**config.mk**
```make
export PLATFORM = ihp-sg13g2
export DESIGN_NAME = tt_um_emern_frame_sched_flat
export DESIGN_NICKNAME = d
export VERILOG_FILES = /design/src/rtl/tt_um_emern_frame_sched_if.sv /design/src/rtl/tt_um_emern_frame_sched.sv /design/src/flat_wrapper.sv
export SDC_FILE = /design/constraint.sdc
export NUM_CORES = 1
export LEC_CHECK = 0
export CORE_MARGIN = 20
export CORE_UTILIZATION = 50
export CTS_BUF_LIST = sg13g2_buf_4
export DETAILED_ROUTE_END_ITERATION = 16
export DONT_BUFFER_PORTS = 1
export PLACE_DENSITY = 0.8
export SYNTH_ARGS = -nofsm -noshare
export SYNTH_HDL_FRONTEND = slang
export SYNTH_SLANG_ARGS = --single-unit
```
**constraint.sdc**
```tcl
create_clock -name clk -period 14.2 [get_ports clk]
set_input_delay 2.13 -clock clk [delete_from_list [all_inputs] [get_ports clk]]
set_output_delay 2.13 -clock clk [all_outputs]
set_load 0.05 [all_outputs]
```
**src/rtl/tt_um_emern_frame_sched_if.sv**
```systemverilog
// Write channel between the SPI frontend (master) and the frame scheduler (slave).
//   wr_valid  frontend write request
//   wr_ready  scheduler can accept a write this cycle
//   wr_addr   shadow register index
//   wr_data   write data, DW bits
interface tt_um_emern_frame_sched_if #(
  parameter int unsigned DW = 14
) ();
  logic          wr_valid;
  logic          wr_ready;
  logic [3:0]    wr_addr;
  logic [DW-1:0] wr_data;

  modport master (output wr_valid, output wr_addr, output wr_data, input wr_ready);
  modport slave  (input wr_valid, input wr_addr, input wr_data, output wr_ready);
endinterface

```
**src/rtl/tt_um_emern_frame_sched.sv**
```systemverilog
// Frame-synchronous parameter scheduler.
// Frontend writes go to a shadow register file; a commit request arms a swap
// that copies shadow to the active file on the first rising edge of
// screen_inactive, so the pixel core only ever sees a complete parameter set.
// Ports:
//   clk, rst         clock, asynchronous active-high reset
//   wr               write channel (slave side)
//   commit_req       arm a shadow->active swap
//   irq_ack          clears irq, overrun and addr_err
//   screen_inactive  VGA blanking indicator
//   act_regs         active register file, reg i at [i*DW +: DW]
//   armed            commit pending
//   irq              level interrupt, set on commit completion
//   overrun          sticky: commit_req while already armed
//   addr_err         sticky: write to an index >= NUM_REGS
//   frame_cnt        completed commits, wraps
module tt_um_emern_frame_sched #(
  parameter int unsigned NUM_REGS = 10,
  parameter int unsigned DW       = 14,
  parameter int unsigned FCW      = 8
) (
  input  logic                   clk,
  input  logic                   rst,
  tt_um_emern_frame_sched_if.slave wr,
  input  logic                   commit_req,
  input  logic                   irq_ack,
  input  logic                   screen_inactive,
  output logic [NUM_REGS*DW-1:0] act_regs,
  output logic                   armed,
  output logic                   irq,
  output logic                   overrun,
  output logic                   addr_err,
  output logic [FCW-1:0]         frame_cnt
);

  typedef enum logic [1:0] {IDLE, ARMED, COMMIT} state_e;

  state_e                 state_q, state_d;
  logic                   prev_si_q, prev_si_d;
  logic [NUM_REGS*DW-1:0] shadow_q, shadow_d;
  logic [NUM_REGS*DW-1:0] act_q, act_d;
  logic                   irq_q, irq_d;
  logic                   overrun_q, overrun_d;
  logic                   addr_err_q, addr_err_d;
  logic [FCW-1:0]         frame_cnt_q, frame_cnt_d;

  logic vb_rise;
  logic wr_accept;

  assign vb_rise     = screen_inactive & ~prev_si_q;
  assign wr.wr_ready = (state_q != COMMIT);
  assign wr_accept   = wr.wr_valid & wr.wr_ready;

  always_comb begin
    state_d     = state_q;
    prev_si_d   = screen_inactive;
    shadow_d    = shadow_q;
    act_d       = act_q;
    irq_d       = irq_q;
    overrun_d   = overrun_q;
    addr_err_d  = addr_err_q;
    frame_cnt_d = frame_cnt_q;

    // Acknowledge first so that set events later in this block take priority.
    if (irq_ack) begin
      irq_d      = 1'b0;
      overrun_d  = 1'b0;
      addr_err_d = 1'b0;
    end

    if (wr_accept) begin
      if ({28'd0, wr.wr_addr} < NUM_REGS) begin
        for (int unsigned i = 0; i < NUM_REGS; i++) begin
          if (wr.wr_addr == i[3:0]) shadow_d[i*DW +: DW] = wr.wr_data;
        end
      end else begin
        addr_err_d = 1'b1;
      end
    end

    unique case (state_q)
      IDLE: begin
        if (commit_req) state_d = vb_rise ? COMMIT : ARMED;
      end
      ARMED: begin
        if (commit_req) overrun_d = 1'b1;
        if (vb_rise)    state_d   = COMMIT;
      end
      COMMIT: begin
        // No writes are accepted here, so shadow_q is the complete set.
        act_d       = shadow_q;
        frame_cnt_d = frame_cnt_q + 1'b1;
        irq_d       = 1'b1;
        state_d     = commit_req ? ARMED : IDLE;
      end
      default: state_d = IDLE;
    endcase
  end

  always_ff @(posedge clk or posedge rst) begin
    if (rst) begin
      state_q     <= IDLE;
      prev_si_q   <= 1'b1;
      shadow_q    <= '0;
      act_q       <= '0;
      irq_q       <= 1'b0;
      overrun_q   <= 1'b0;
      addr_err_q  <= 1'b0;
      frame_cnt_q <= '0;
    end else begin
      state_q     <= state_d;
      prev_si_q   <= prev_si_d;
      shadow_q    <= shadow_d;
      act_q       <= act_d;
      irq_q       <= irq_d;
      overrun_q   <= overrun_d;
      addr_err_q  <= addr_err_d;
      frame_cnt_q <= frame_cnt_d;
    end
  end

  assign act_regs  = act_q;
  assign armed     = (state_q == ARMED);
  assign irq       = irq_q;
  assign overrun   = overrun_q;
  assign addr_err  = addr_err_q;
  assign frame_cnt = frame_cnt_q;

endmodule

```
**src/flat_wrapper.sv**
```systemverilog
// flat-port wrapper written by rule: the top's interface ports become plain ports
module tt_um_emern_frame_sched_flat 
#(
  parameter int unsigned NUM_REGS = 10,
  parameter int unsigned DW       = 14,
  parameter int unsigned FCW      = 8
)
  (clk, rst, commit_req, irq_ack, screen_inactive, act_regs, armed, irq, overrun, addr_err, frame_cnt, wr_wr_valid, wr_wr_addr, wr_wr_data, wr_wr_ready);
  tt_um_emern_frame_sched_if #(.DW(DW)) wr_i ();
  input  logic clk;
  input  logic rst;
  input  logic commit_req;
  input  logic irq_ack;
  input  logic screen_inactive;
  output logic [NUM_REGS*DW-1:0] act_regs;
  output logic armed;
  output logic irq;
  output logic overrun;
  output logic addr_err;
  output logic [FCW-1:0] frame_cnt;
  input wire logic [$bits(wr_i.wr_valid)-1:0] wr_wr_valid;
  input wire logic [$bits(wr_i.wr_addr)-1:0] wr_wr_addr;
  input wire logic [$bits(wr_i.wr_data)-1:0] wr_wr_data;
  output wire logic [$bits(wr_i.wr_ready)-1:0] wr_wr_ready;
  assign wr_i.wr_valid = wr_wr_valid;
  assign wr_i.wr_addr = wr_wr_addr;
  assign wr_i.wr_data = wr_wr_data;
  assign wr_wr_ready = wr_i.wr_ready;
  tt_um_emern_frame_sched #(.NUM_REGS(NUM_REGS), .DW(DW), .FCW(FCW)) u_core (.clk(clk), .rst(rst), .wr(wr_i), .commit_req(commit_req), .irq_ack(irq_ack), .screen_inactive(screen_inactive), .act_regs(act_regs), .armed(armed), .irq(irq), .overrun(overrun), .addr_err(addr_err), .frame_cnt(frame_cnt));
endmodule
```
==> results of run 1 <==
==> sequential cells by signal (all words and copies together) (netlist names) <==
| name | cells |
|---|---|
| u_core.irq | 1 |
| u_core.act_regs | 140 |
| u_core.state_q | 2 |
| u_core.overrun | 1 |
| u_core.prev_si_q | 1 |
| u_core.addr_err | 1 |
| u_core.frame_cnt | 8 |
| u_core.shadow_q | 140 |
==> Yosys cell counts, types with 2 or more instances <==
cell type	number
sg13g2_dfrbpq_1	294
sg13g2_mux2_1	280
sg13g2_buf_1	20
sg13g2_buf_2	19
sg13g2_nand2_1	8
sg13g2_buf_8	7
sg13g2_inv_1	6
sg13g2_nor4_2	6
sg13g2_nor2_1	4
sg13g2_nor3_1	4
sg13g2_xnor2_1	4
sg13g2_xor2_1	4
sg13g2_nand2b_1	3
sg13g2_nand3_1	3
sg13g2_nand4_1	3
sg13g2_nor2b_1	2
sg13g2_nor4_1	2
==> kinds of logic (layout without fill, tap and decap cells) <==
| group | after synthesis | after routing | synth area share |
|---|---|---|---|
| compound gates | 4 | 4 | 0.00229 |
| xor+xnor | 8 | 8 | 0.00564 |
| buf+inv | 54 | 170 | 0.0261 |
| flops | 294 | 294 | 0.700 |
| mux | 280 | 280 | 0.247 |
| simple gates | 37 | 37 | 0.0196 |
==> report_power, final <==
part	switching, mW	internal (mW)
Clock	0.192	0.156
Combinational	0.0562	0.139
Sequential	0.470	1.51
Total	0.719	1.81
==> final cells by class <==
type / instances / area [um2]
flip-flops and latches: 294 / 14400
inverters: 7 / 39.9
fillers: 1918 / 18100
clock inverters: 26 / 176
clock buffers: 57 / 827
multi-input cells: 329 / 5650
repair buffers: 80 / 581
==> critical path, stage by stage <==
cell	delay [ns]
sg13g2_inv_1	0.13
sg13g2_buf_1	0.23
sg13g2_buf_1	0.22
sg13g2_buf_1	0.20
sg13g2_buf_1	0.22
sg13g2_buf_1	0.25
sg13g2_buf_1	0.26
==> metal layers <==
metal   routed length (um)  global-route usage  vias up
Metal1                   -                   -     2841
Metal2               20400               0.212     2811
Metal3               16600               0.132       56
Metal4                 593            0.000222        0
Metal5                   0                   0        -
==> path summary, 6_finish.rpt <==
check                      cells after the start  slack (ns)                   end         startpoint
max reg2reg                                    7       12.26   u_core.act_regs[31]  u_core.state_q[1]
max                                            7       10.76   u_core.frame_cnt[0]                rst
max in group clk                               3       10.97           wr_wr_ready  u_core.state_q[1]
min                                            2        0.29     u_core.state_q[1]   u_core.prev_si_q
min in group asynchronous                      1        2.02  u_core.act_regs[136]                rst
min reg2reg                                    2        0.29     u_core.state_q[1]   u_core.prev_si_q
==> per-stage QoR <==
step / instances / hold WS (ns) / setup WS, ns
after global placement: 710 / 0.263 / 10.49
after floorplan: 677 / 0.254 / 6.90
final: 793 / 0.293 / 10.76
after detailed placement: 710 / 0.279 / 10.37
after CTS: 793 / 0.292 / 10.77
after global routing: 793 / 0.305 / 10.66
==> Flow_metrics.wiki, run 1 <==
{| class="wikitable"
! Metric !! Value
|-
| First-pass GRT wire length || 54,900 um
|-
| Post-route DRC violation count || 0
|-
| Classification of the worst-slack hold path || reg2reg
|-
| Maximum level of the CTS H-tree || 3
|-
| Number of buffers on the longest clock path || 3
|-
| Startpoint type of the worst setup path || input port
|-
| Post-CTS Setup Inserts || 0
|-
| End-of-flow core utilization || 0.544
|-
| Static Leak || 1290 nW
|-
| Total Routed Length || 37,600 um
|-
| Layout overhead on the synthesized area || 5.28%
|-
| Row cnt || 52
|-
| Number of buffers added to fix hold violations after cts || 0
|-
| Number of pins exceeding their max-slew limit in the final report || 0
|-
| Outcome || finished clean
|-
| Instance count of the mapped netlist || 677
|-
| Final GP Congestion || 0.523
|-
| Max-fanout violation count || 0
|-
| Pin count of the biggest net entering global routing || 11
|-
| Ratio of cells with drive above 1 in the final layout || 0.0984
|-
| Clock net sink count || 294
|-
| Timing-limited maximum frequency || 291 MHz
|-
| IO Pins || 177
|-
| Worst clock skew || 0.00974 ns
|-
| Number of synthesis warnings || 1
|-
| Cts repair resizes || 0
|-
| Worst max-slew margin expressed relative to the limit || 0.751
|-
| Final setup TNS || 0 ns
|-
| Most frequently used flop master after synthesis || sg13g2_dfrbpq_1
|-
| Share of the synthesized area in the top cell type || 0.700
|-
| Reg clk slew, reported paths || 0.05 ns
|-
| Power density normalized to cell area || 117 nW/um2
|-
| Sequential share of the synthesized area || 0.700
|-
| Max cap viols || 0
|-
| Post-synthesis net count || 701
|-
| Post-route antenna net violation count || 0
|-
| Clock tree from TritonCTS || built
|-
| Number of global-route vias before repair || 6,220
|-
| Core Footprint || 39,800 um2
|-
| HPWL after detailed placement || 27,600 um
|-
| N_diodes || 0
|-
| Register bit total from synthesis || 294
|-
| Average instance area after synthesis || 30.4 um2
|-
| Final worst path period share || 0.242
|-
| Clock latency of the later-clocked register in the worst-skew pair || 0.39 ns
|-
| I/O Buffers || 0
|-
| Grt total ovfl || 0
|-
| Kind of critical path || in2async
|-
| Starting utilization of the core area || 0.517
|-
| Die Area || 59,000 um2
|-
| Die Y || 243 um
|-
| Vias per cell || 7.20
|-
| Net count, final || 793
|-
| CP Capture Type || async pin
|-
| Number of tapcells || 0
|-
| CP Data Arrival Time || 3.65 ns
|-
| Number of antenna violations at the first check in global routing || 0
|-
| Most used cells in the layout excluding fill and tap cells || sg13g2_dfrbpq_1 (294), sg13g2_mux2_1 (280), sg13g2_buf_1 (80), sg13g2_buf_4 (57), sg13g2_inv_1 (19)
|-
| Horizontal die dimension || 243 um
|-
| Worst slew pin tran || 0.625 ns
|-
| Critical-path maximum fanout || 8
|-
| Via count || 5,708
|-
| Yosys top cell by area || sg13g2_dfrbpq_1
|-
| Cell types with the largest area share after synthesis || sg13g2_dfrbpq_1 (70%), sg13g2_mux2_1 (25%), sg13g2_buf_2 (0.84%)
|-
| First drt pass iteration count || 4
|-
| Required time reported for the critical path endpoint || 14.41 ns
|-
| Number of endpoints with negative hold slack in the final report || 0
|-
| Worst vdd ir || 1.16 mV
|-
| Clock tree root buffer cell || sg13g2_buf_4
|-
| Post-layout minimum cycle time || 3.44 ns
|-
| Avg WL per Cell || 47.4 um
|-
| Detailed router's first-iteration violation count || 331
|-
| Gr usage total || 0.0839
|-
| Setup repair after global routing missed its margin || false
|-
| Count of unique library cells instantiated by Yosys || 25
|-
| Total placed instance area || 20,700 um2
|-
| Final setup violation count || 0
|-
| Final Power || 2.53 mW
|-
| Netlist area before placement || 20,600 um2
|-
| Number of CTS-inserted buffers || 57
|-
| Most common library cell in the layout ignoring fill and taps || sg13g2_dfrbpq_1
|-
| Layout Cell Area excl Fill || 21,700 um2
|}
No activity file was read; power rests on OpenSTA's default activity.
==> inputs of run 2 (changes only) <==
--- a/config.mk
+++ b/config.mk
@@ -10,7 +10,7 @@
 export CTS_BUF_LIST = sg13g2_buf_4
 export DETAILED_ROUTE_END_ITERATION = 16
 export DONT_BUFFER_PORTS = 1
-export PLACE_DENSITY = 0.8
+export PLACE_DENSITY = 0.83
 export SYNTH_ARGS = -nofsm -noshare
 export SYNTH_HDL_FRONTEND = slang
 export SYNTH_SLANG_ARGS = --single-unit
==> constraint.sdc (replaced) <==
create_clock -name clk -period 3.15 [get_ports clk]
set_input_delay 0.4725 -clock clk [delete_from_list [all_inputs] [get_ports clk]]
set_output_delay 0.4725 -clock clk [all_outputs]
set_load 0.05 [all_outputs]
==> Flow_metrics.wiki, run 2 (synthesis gave the netlist of run 1 again) <==
{| class="wikitable"
! Metric !! Value
|-
| Internal power summed over all cells || 8.15 mW (+350%)
|-
| Vias per cell || 7.14 (-0.80%)
|-
| Kind of critical path || reg2reg
|-
| Static Leak || 1290 nW (-0.13%)
|-
| Final Power || 11.4 mW (+350%)
|-
| IO Pins || 177 (unchanged)
|-
| Worst slew pin tran || 0.587 ns (-0.0379 ns)
|-
| Core Footprint || 39,800 um2 (unchanged)
|-
| Relative contribution of sequential cells to total power || 0.787 (+0.002)
|-
| Pin count of the biggest net entering global routing || 11 (unchanged)
|-
| Final worst path period share || 0.639
|-
| Most used cells in the layout excluding fill and tap cells || sg13g2_dfrbpq_1 (294), sg13g2_mux2_1 (280), sg13g2_buf_1 (84), sg13g2_buf_4 (57), sg13g2_inv_1 (22)
|-
| Timing-limited maximum frequency || 497 MHz
|-
| Number of tapcells || 0 (unchanged)
|-
| Final setup violation count || 0 (unchanged)
|-
| CP bufs+invs || 6 (-1)
|-
| Slowest-stage cell, CP || sg13g2_buf_1
|-
| Grt total ovfl || 0 (unchanged)
|-
| Total Metal4 wirelength after detailed routing || 233 um (-61%)
|-
| Most common library cell in the layout ignoring fill and taps || sg13g2_dfrbpq_1
|-
| Worst reg2reg setup slack || 1.14 ns (-11.12 ns)
|-
| I/O Buffers || 0 (unchanged)
|-
| Post-route antenna net violation count || 0 (unchanged)
|-
| Metal3 wirelength from detailed routing || 16,800 um (+1.6%)
|-
| Share of total power consumed by net switching || 0.284 (-0.000708)
|-
| Number of antenna violations at the first check in global routing || 0 (unchanged)
|-
| First drt pass iteration count || 4 (unchanged)
|-
| Avg WL per Cell || 47.2 um (-0.40%)
|-
| Reg clk slew, reported paths || 0.05 ns (about the same)
|-
| Share of power burned in combinational logic || 0.078 (about the same)
|-
| Number of buffers added to fix hold violations after cts || 0 (unchanged)
|-
| Via count || 5,684 (-0.42%)
|-
| Post-CTS Setup Inserts || 0 (unchanged)
|-
| Number of buffers on the longest clock path || 3 (unchanged)
|-
| Net count, final || 797 (+0.50%)
|-
| Starting utilization of the core area || 0.517 (unchanged)
|-
| Required time reported for the critical path endpoint || 3.41 ns (-11.00 ns)
|-
| Number of CTS-inserted buffers || 57 (unchanged)
|-
| CP Data Arrival Time || 2.27 ns (-1.38 ns)
|-
| Die Y || 243 um (unchanged)
|-
| Layout overhead on the synthesized area || 5.38% (about the same)
|-
| Area of the multi-input gates || 5650 um2 (unchanged)
|-
| Total Routed Length || 37,600 um (about the same)
|-
| Clock net sink count || 294 (unchanged)
|-
| Family with the most delay on the worst path || buffers and inverters
|-
| Register-to-Register Path Depth || 8 (+1)
|-
| Number of endpoints with negative hold slack in the final report || 0 (unchanged)
|-
| Startpoint type of the worst setup path || flop
|-
| Clock latency of the later-clocked register in the worst-skew pair || 0.38 ns (about the same)
|-
| HPWL after detailed placement || 28,200 um (+2.1%)
|-
| Setup repair after global routing missed its margin || false
|-
| Fillers || 1,894 (-1.3%)
|-
| Worst max-slew margin expressed relative to the limit || 0.766 (+0.0151)
|-
| Storage cell area || 14,400 um2 (unchanged)
|-
| Final GP Congestion || 0.520 (-0.48%)
|-
| Post-layout minimum cycle time || 2.01 ns
|-
| Maximum level of the CTS H-tree || 3 (unchanged)
|-
| Clock tree root buffer cell || sg13g2_buf_4
|-
| Max cap viols || 0 (unchanged)
|-
| Row cnt || 52 (unchanged)
|-
| Die Area || 59,000 um2 (unchanged)
|-
| Detailed router's first-iteration violation count || 198 (-40%)
|-
| Ratio of cells with drive above 1 in the final layout || 0.0930 (-0.00540)
|-
| Critical-path maximum fanout || 8 (unchanged)
|-
| Crit-path most repeated cell || sg13g2_buf_1
|-
| CP Capture Type || flop
|-
| Top layer in use || Metal4
|-
| Worst vdd ir || 6.57 mV (+460%)
|-
| Final setup TNS || 0 ns (unchanged)
|-
| Switching power || 3.23 mW (+350%)
|-
| Clock network power share || 0.135 (-0.003)
|-
| Number of pins exceeding their max-slew limit in the final report || 0 (unchanged)
|-
| Metal2 wire length || 20,500 um (+0.39%)
|-
| First-pass GRT wire length || 54,800 um (-0.16%)
|-
| Gr usage total || 0.0838 (about the same)
|-
| Largest stage delay on the critical path || 0.33 ns (+0.07 ns)
|-
| Clock tree from TritonCTS || built
|-
| Max-fanout violation count || 0 (unchanged)
|-
| N_diodes || 0 (unchanged)
|-
| Classification of the worst-slack hold path || in2reg
|-
| Count of cells along the worst hold path || 1 (-1)
|-
| Number of cells on the critical path || 8 (+1)
|-
| Power density normalized to cell area || 524 nW/um2 (+350%)
|-
| Chain of cells forming the critical path || nor2b_2 > inv_2 > buf_1 > buf_1 > buf_1 > buf_1 > buf_1 > mux2_1
|-
| Post-route DRC violation count || 0 (unchanged)
|-
| Outcome || finished clean
|-
| Cts repair resizes || 0 (unchanged)
|-
| Worst clock skew || 0.0152 ns (+0.00548 ns)
|-
| Horizontal die dimension || 243 um (unchanged)
|-
| Number of global-route vias before repair || 6,300 (+1.3%)
|}
-- run 2: cell types whose count changed in the layout (fill, tap and decap cells not counted) --
| cell | delta |
|---|---|
| sg13g2_inv_2 | -5 |
| sg13g2_buf_1 | +4 |
| sg13g2_inv_1 | +3 |
| sg13g2_inv_4 | +1 |
-- run 2: worst paths after layout --
check	startpoint	endpoint
min in group asynchronous	rst	u_core.act_regs[24]
max in group asynchronous	rst	u_core.act_regs[126]
setup reg to reg	u_core.state_q[1]	u_core.act_regs[91]
setup / recovery	u_core.state_q[1]	u_core.act_regs[91]
hold reg to reg	u_core.prev_si_q	u_core.state_q[1]
hold / removal	screen_inactive	u_core.prev_si_q
-- run 2: cell type report --
cell class / instances / area share
clock buffer: 57 / 0.0381
clock inverter: 25 / 0.00744
inverter: 7 / 0.00209
multi-input combinational: 329 / 0.260
sequential: 294 / 0.664
timing repair buffer: 84 / 0.0281
-- run 2: power groups by stage --
stage          Sequential [mW]  Combinational (mW)  Clock (mW)
6_report                  8.95               0.885        1.54
5_1_grt                   9.09               0.967        1.70
4_1_cts                   9.01               0.888        1.55
3_5_place_dp              9.06               0.883           0
3_3_place_gp              9.02               0.828           0
2_1_floorplan             8.67               0.773           0
-- run 2: metrics by stage --
step	cells	hold slack [ns]	worst slack, ns	area (um2)	util
after floorplan	677	0.254	1.19	20600	-
after global placement	714	0.265	1.19	20700	0.520
after detailed placement	714	0.275	1.14	20700	0.520
after CTS	796	0.127	1.13	21700	0.545
after global routing	796	0.102	1.03	21700	0.545
final	796	0.160	1.14	21700	0.545
-- run 2: worst reg2reg max path: cells and delay by family (launching register included) --
family / cells / stage delay (ns)
and+or+nand+nor: 1 / 0.16
DFF: 1 / 0.21
muxes: 1 / 0.20
buffers and inverters: 6 / 1.33
-- run 2: routing by layer --
metal   vias up  GRT usage
Metal4        0   0.000741
Metal3       48      0.135
Metal2     2777      0.208
Metal5        -          0
Metal1     2859          -
==> inputs of run 3 (changes only) <==
--- a/config.mk
+++ b/config.mk
@@ -10,7 +10,7 @@
 export CTS_BUF_LIST = sg13g2_buf_4
 export DETAILED_ROUTE_END_ITERATION = 16
 export DONT_BUFFER_PORTS = 1
-export PLACE_DENSITY = 0.83
+export PLACE_DENSITY = 0.8
 export SYNTH_ARGS = -nofsm -noshare
 export SYNTH_HDL_FRONTEND = slang
 export SYNTH_SLANG_ARGS = --single-unit
==> constraint.sdc (replaced) <==
create_clock -name clk -period 2.05 [get_ports clk]
set_input_delay 0.3075 -clock clk [delete_from_list [all_inputs] [get_ports clk]]
set_output_delay 0.3075 -clock clk [all_outputs]
set_load 0.05 [all_outputs]
==> Flow_metrics.wiki, run 3 (synthesis gave the netlist of run 1 again) <==
{| class="wikitable"
! Metric !! Value
|-
| First drt pass iteration count || 4 (unchanged)
|-
| Die Y || 243 um (unchanged)
|-
| Final Power || 17.5 mW (+53%)
|-
| Startpoint type of the worst setup path || flop
|-
| Number of CTS-inserted buffers || 56 (-1.8%)
|-
| CP Data Arrival Time || 1.39 ns (-0.88 ns)
|-
| Count of cells along the worst hold path || 1 (unchanged)
|-
| Cts repair resizes || 0 (unchanged)
|-
| First-pass GRT wire length || 54,100 um (-1.4%)
|-
| Worst max-slew margin expressed relative to the limit || 0.787 (+0.0210)
|-
| Pin count of the biggest net entering global routing || 11 (unchanged)
|-
| Number of buffers on the longest clock path || 3 (unchanged)
|-
| Share of power burned in combinational logic || 0.078 (about the same)
|-
| Reg clk slew, reported paths || 0.05 ns (about the same)
|-
| Worst reg2reg setup slack || 0.38 ns (-0.76 ns)
|-
| Share of total power consumed by net switching || 0.282 (-0.00150)
|-
| Number of buffers added to fix hold violations after cts || 2 (+2)
|-
| Worst-case setup slack after placement || 0.398 ns (-0.739 ns)
|-
| Clock tree from TritonCTS || built
|-
| Row cnt || 52 (unchanged)
|-
| Relative contribution of sequential cells to total power || 0.787 (about the same)
|-
| Layout Cell Area excl Fill || 21,900 um2 (+1.0%)
|-
| Worst clock skew || 0.0138 ns (-0.00141 ns)
|-
| Die Area || 59,000 um2 (unchanged)
|-
| Post-CTS Setup Inserts || 0 (unchanged)
|-
| Register-to-Register Path Depth || 6 (-2)
|-
| Reg2reg start || u_core.state_q[1]
|-
| Kind of critical path || reg2out
|-
| Starting utilization of the core area || 0.517 (unchanged)
|-
| Gr usage total || 0.0829 (-0.000883)
|-
| Number of global-route vias before repair || 6,232 (-1.1%)
|-
| Hold endpoint || u_core.shadow_q[52]
|-
| Classification of the worst-slack hold path || in2reg
|-
| Final worst path period share || 0.829
|-
| Most common library cell in the layout ignoring fill and taps || sg13g2_dfrbpq_1
|-
| Final setup violation count || 0 (unchanged)
|-
| Number of tapcells || 0 (unchanged)
|-
| Layout overhead on the synthesized area || 6.44%
|-
| Total placed instance area || 20,800 um2 (+0.49%)
|-
| Via count || 5,625 (-1.0%)
|-
| Clock tree root buffer cell || sg13g2_buf_4
|-
| Setup repair after global routing missed its margin || false
|-
| Total Routed Length || 37,300 um (-0.81%)
|-
| Core Footprint || 39,800 um2 (unchanged)
|-
| Worst slew pin tran || 0.535 ns (-0.0526 ns)
|-
| Avg WL per Cell || 45.6 um (-3.5%)
|-
| Final GP Congestion || 0.530 (+1.8%)
|-
| Grt total ovfl || 0 (unchanged)
|-
| Horizontal die dimension || 243 um (unchanged)
|-
| Most used cells in the layout excluding fill and tap cells || sg13g2_dfrbpq_1 (294), sg13g2_mux2_1 (280), sg13g2_buf_1 (88), sg13g2_buf_4 (57), sg13g2_inv_1 (23)
|-
| Static Leak || 1280 nW (-0.75%)
|-
| Critical-path maximum fanout || 8 (unchanged)
|-
| Required time reported for the critical path endpoint || 1.74 ns (-1.67 ns)
|-
| Outcome || finished clean
|-
| I/O Buffers || 0 (unchanged)
|-
| Clock latency of the later-clocked register in the worst-skew pair || 0.38 ns (about the same)
|-
| Power density normalized to cell area || 797 nW/um2 (+52%)
|-
| Net count, final || 814 (+2.1%)
|-
| Max cap viols || 0 (unchanged)
|-
| Worst flop-to-flop path endpoint || u_core.act_regs[52]
|-
| Number of endpoints with negative hold slack in the final report || 0 (unchanged)
|-
| Internal power summed over all cells || 12.5 mW (+54%)
|-
| Ratio of cells with drive above 1 in the final layout || 0.104 (+0.0109)
|-
| Post-layout minimum cycle time || 1.70 ns
|-
| Post-route DRC violation count || 0 (unchanged)
|-
| Max-fanout violation count || 0 (unchanged)
|-
| N_diodes || 0 (unchanged)
|-
| Worst vdd ir || 11.0 mV (+68%)
|-
| Worst setup margin || 0.351 ns (-0.787 ns)
|-
| Hold slack || 0.0467 ns (-0.113 ns)
|-
| Detailed router's first-iteration violation count || 251 (+27%)
|-
| Number of pins exceeding their max-slew limit in the final report || 0 (unchanged)
|-
| Clock network power share || 0.135 (about the same)
|-
| Post-route antenna net violation count || 0 (unchanged)
|-
| IO Pins || 177 (unchanged)
|-
| Vias per cell || 6.88 (-3.7%)
|-
| Startpoint of the worst hold path || wr_wr_data[10]
|-
| HPWL after detailed placement || 27,800 um (-1.2%)
|-
| Final setup TNS || 0 ns (unchanged)
|-
| Timing-limited maximum frequency || 589 MHz
|-
| Clock net sink count || 294 (unchanged)
|-
| Number of antenna violations at the first check in global routing || 0 (unchanged)
|-
| Switching power || 4.93 mW (+53%)
|-
| Maximum level of the CTS H-tree || 3 (unchanged)
|-
| CP Capture Type || output pin
|}
run 3: changes by cell type in the layout (fill, tap and decap cells not counted):
cell                  before  now
sg13g2_dlygate4sd3_1       0    6
sg13g2_inv_2               6   11
sg13g2_buf_1              84   88
sg13g2_inv_4               4    2
sg13g2_buf_2               0    8
sg13g2_inv_1              22   23
run 3: through the flow:
stage,utilization,cells
after floorplan,-,677
after global placement,0.523,726
after detailed placement,0.523,726
after CTS,0.549,814
after global routing,0.550,818
final,0.550,818
run 3: worst max-delay path by stage:
stage / startpoint / endpoint
CTS: u_core.state_q[1] / wr_wr_ready
finish: u_core.state_q[1] / wr_wr_ready
global placement: wr_wr_addr[3] / u_core.shadow_q[98]
floorplan: rst / u_core.act_regs[0]
global route: u_core.state_q[1] / wr_wr_ready
detailed placement: u_core.state_q[1] / u_core.act_regs[59]
run 3: critical path, cell delays in order, from the launching register on:
cell and delay, ns:
sg13g2_dfrbpq_1 0.22, sg13g2_nor2b_2 0.19, sg13g2_inv_2 0.09, sg13g2_buf_1 0.19, sg13g2_buf_1 0.32
run 3: routing by layer:
| metal | up-vias | GRT usage | routed length [um] |
|---|---|---|---|
| Metal1 | 2886 | - | - |
| Metal2 | 2722 | 0.208 | 20500 |
| Metal3 | 17 | 0.132 | 16700 |
| Metal4 | 0 | 0 | 93 |
| Metal5 | - | 0 | 0 |
run 3: final cells by class:
type,count,area [um2]
Inverter,7,45.4
Clock inverter,29,181
Timing Repair Buffer,102,809
Clock buffer,57,827
Multi-Input combinational cell,329,5650
Sequential cell,294,14400
Fill cell,1886,17900
run 3: power by group through the flow:
stage | Sequential (mW) | Clock (mW) | Combinational (mW)
2_1_floorplan | 13.3 | 0 | 1.19
3_3_place_gp | 13.8 | 0 | 1.27
3_5_place_dp | 13.9 | 0 | 1.35
4_1_cts | 13.8 | 2.39 | 1.36
5_1_grt | 13.9 | 2.61 | 1.49
6_report | 13.7 | 2.36 | 1.36
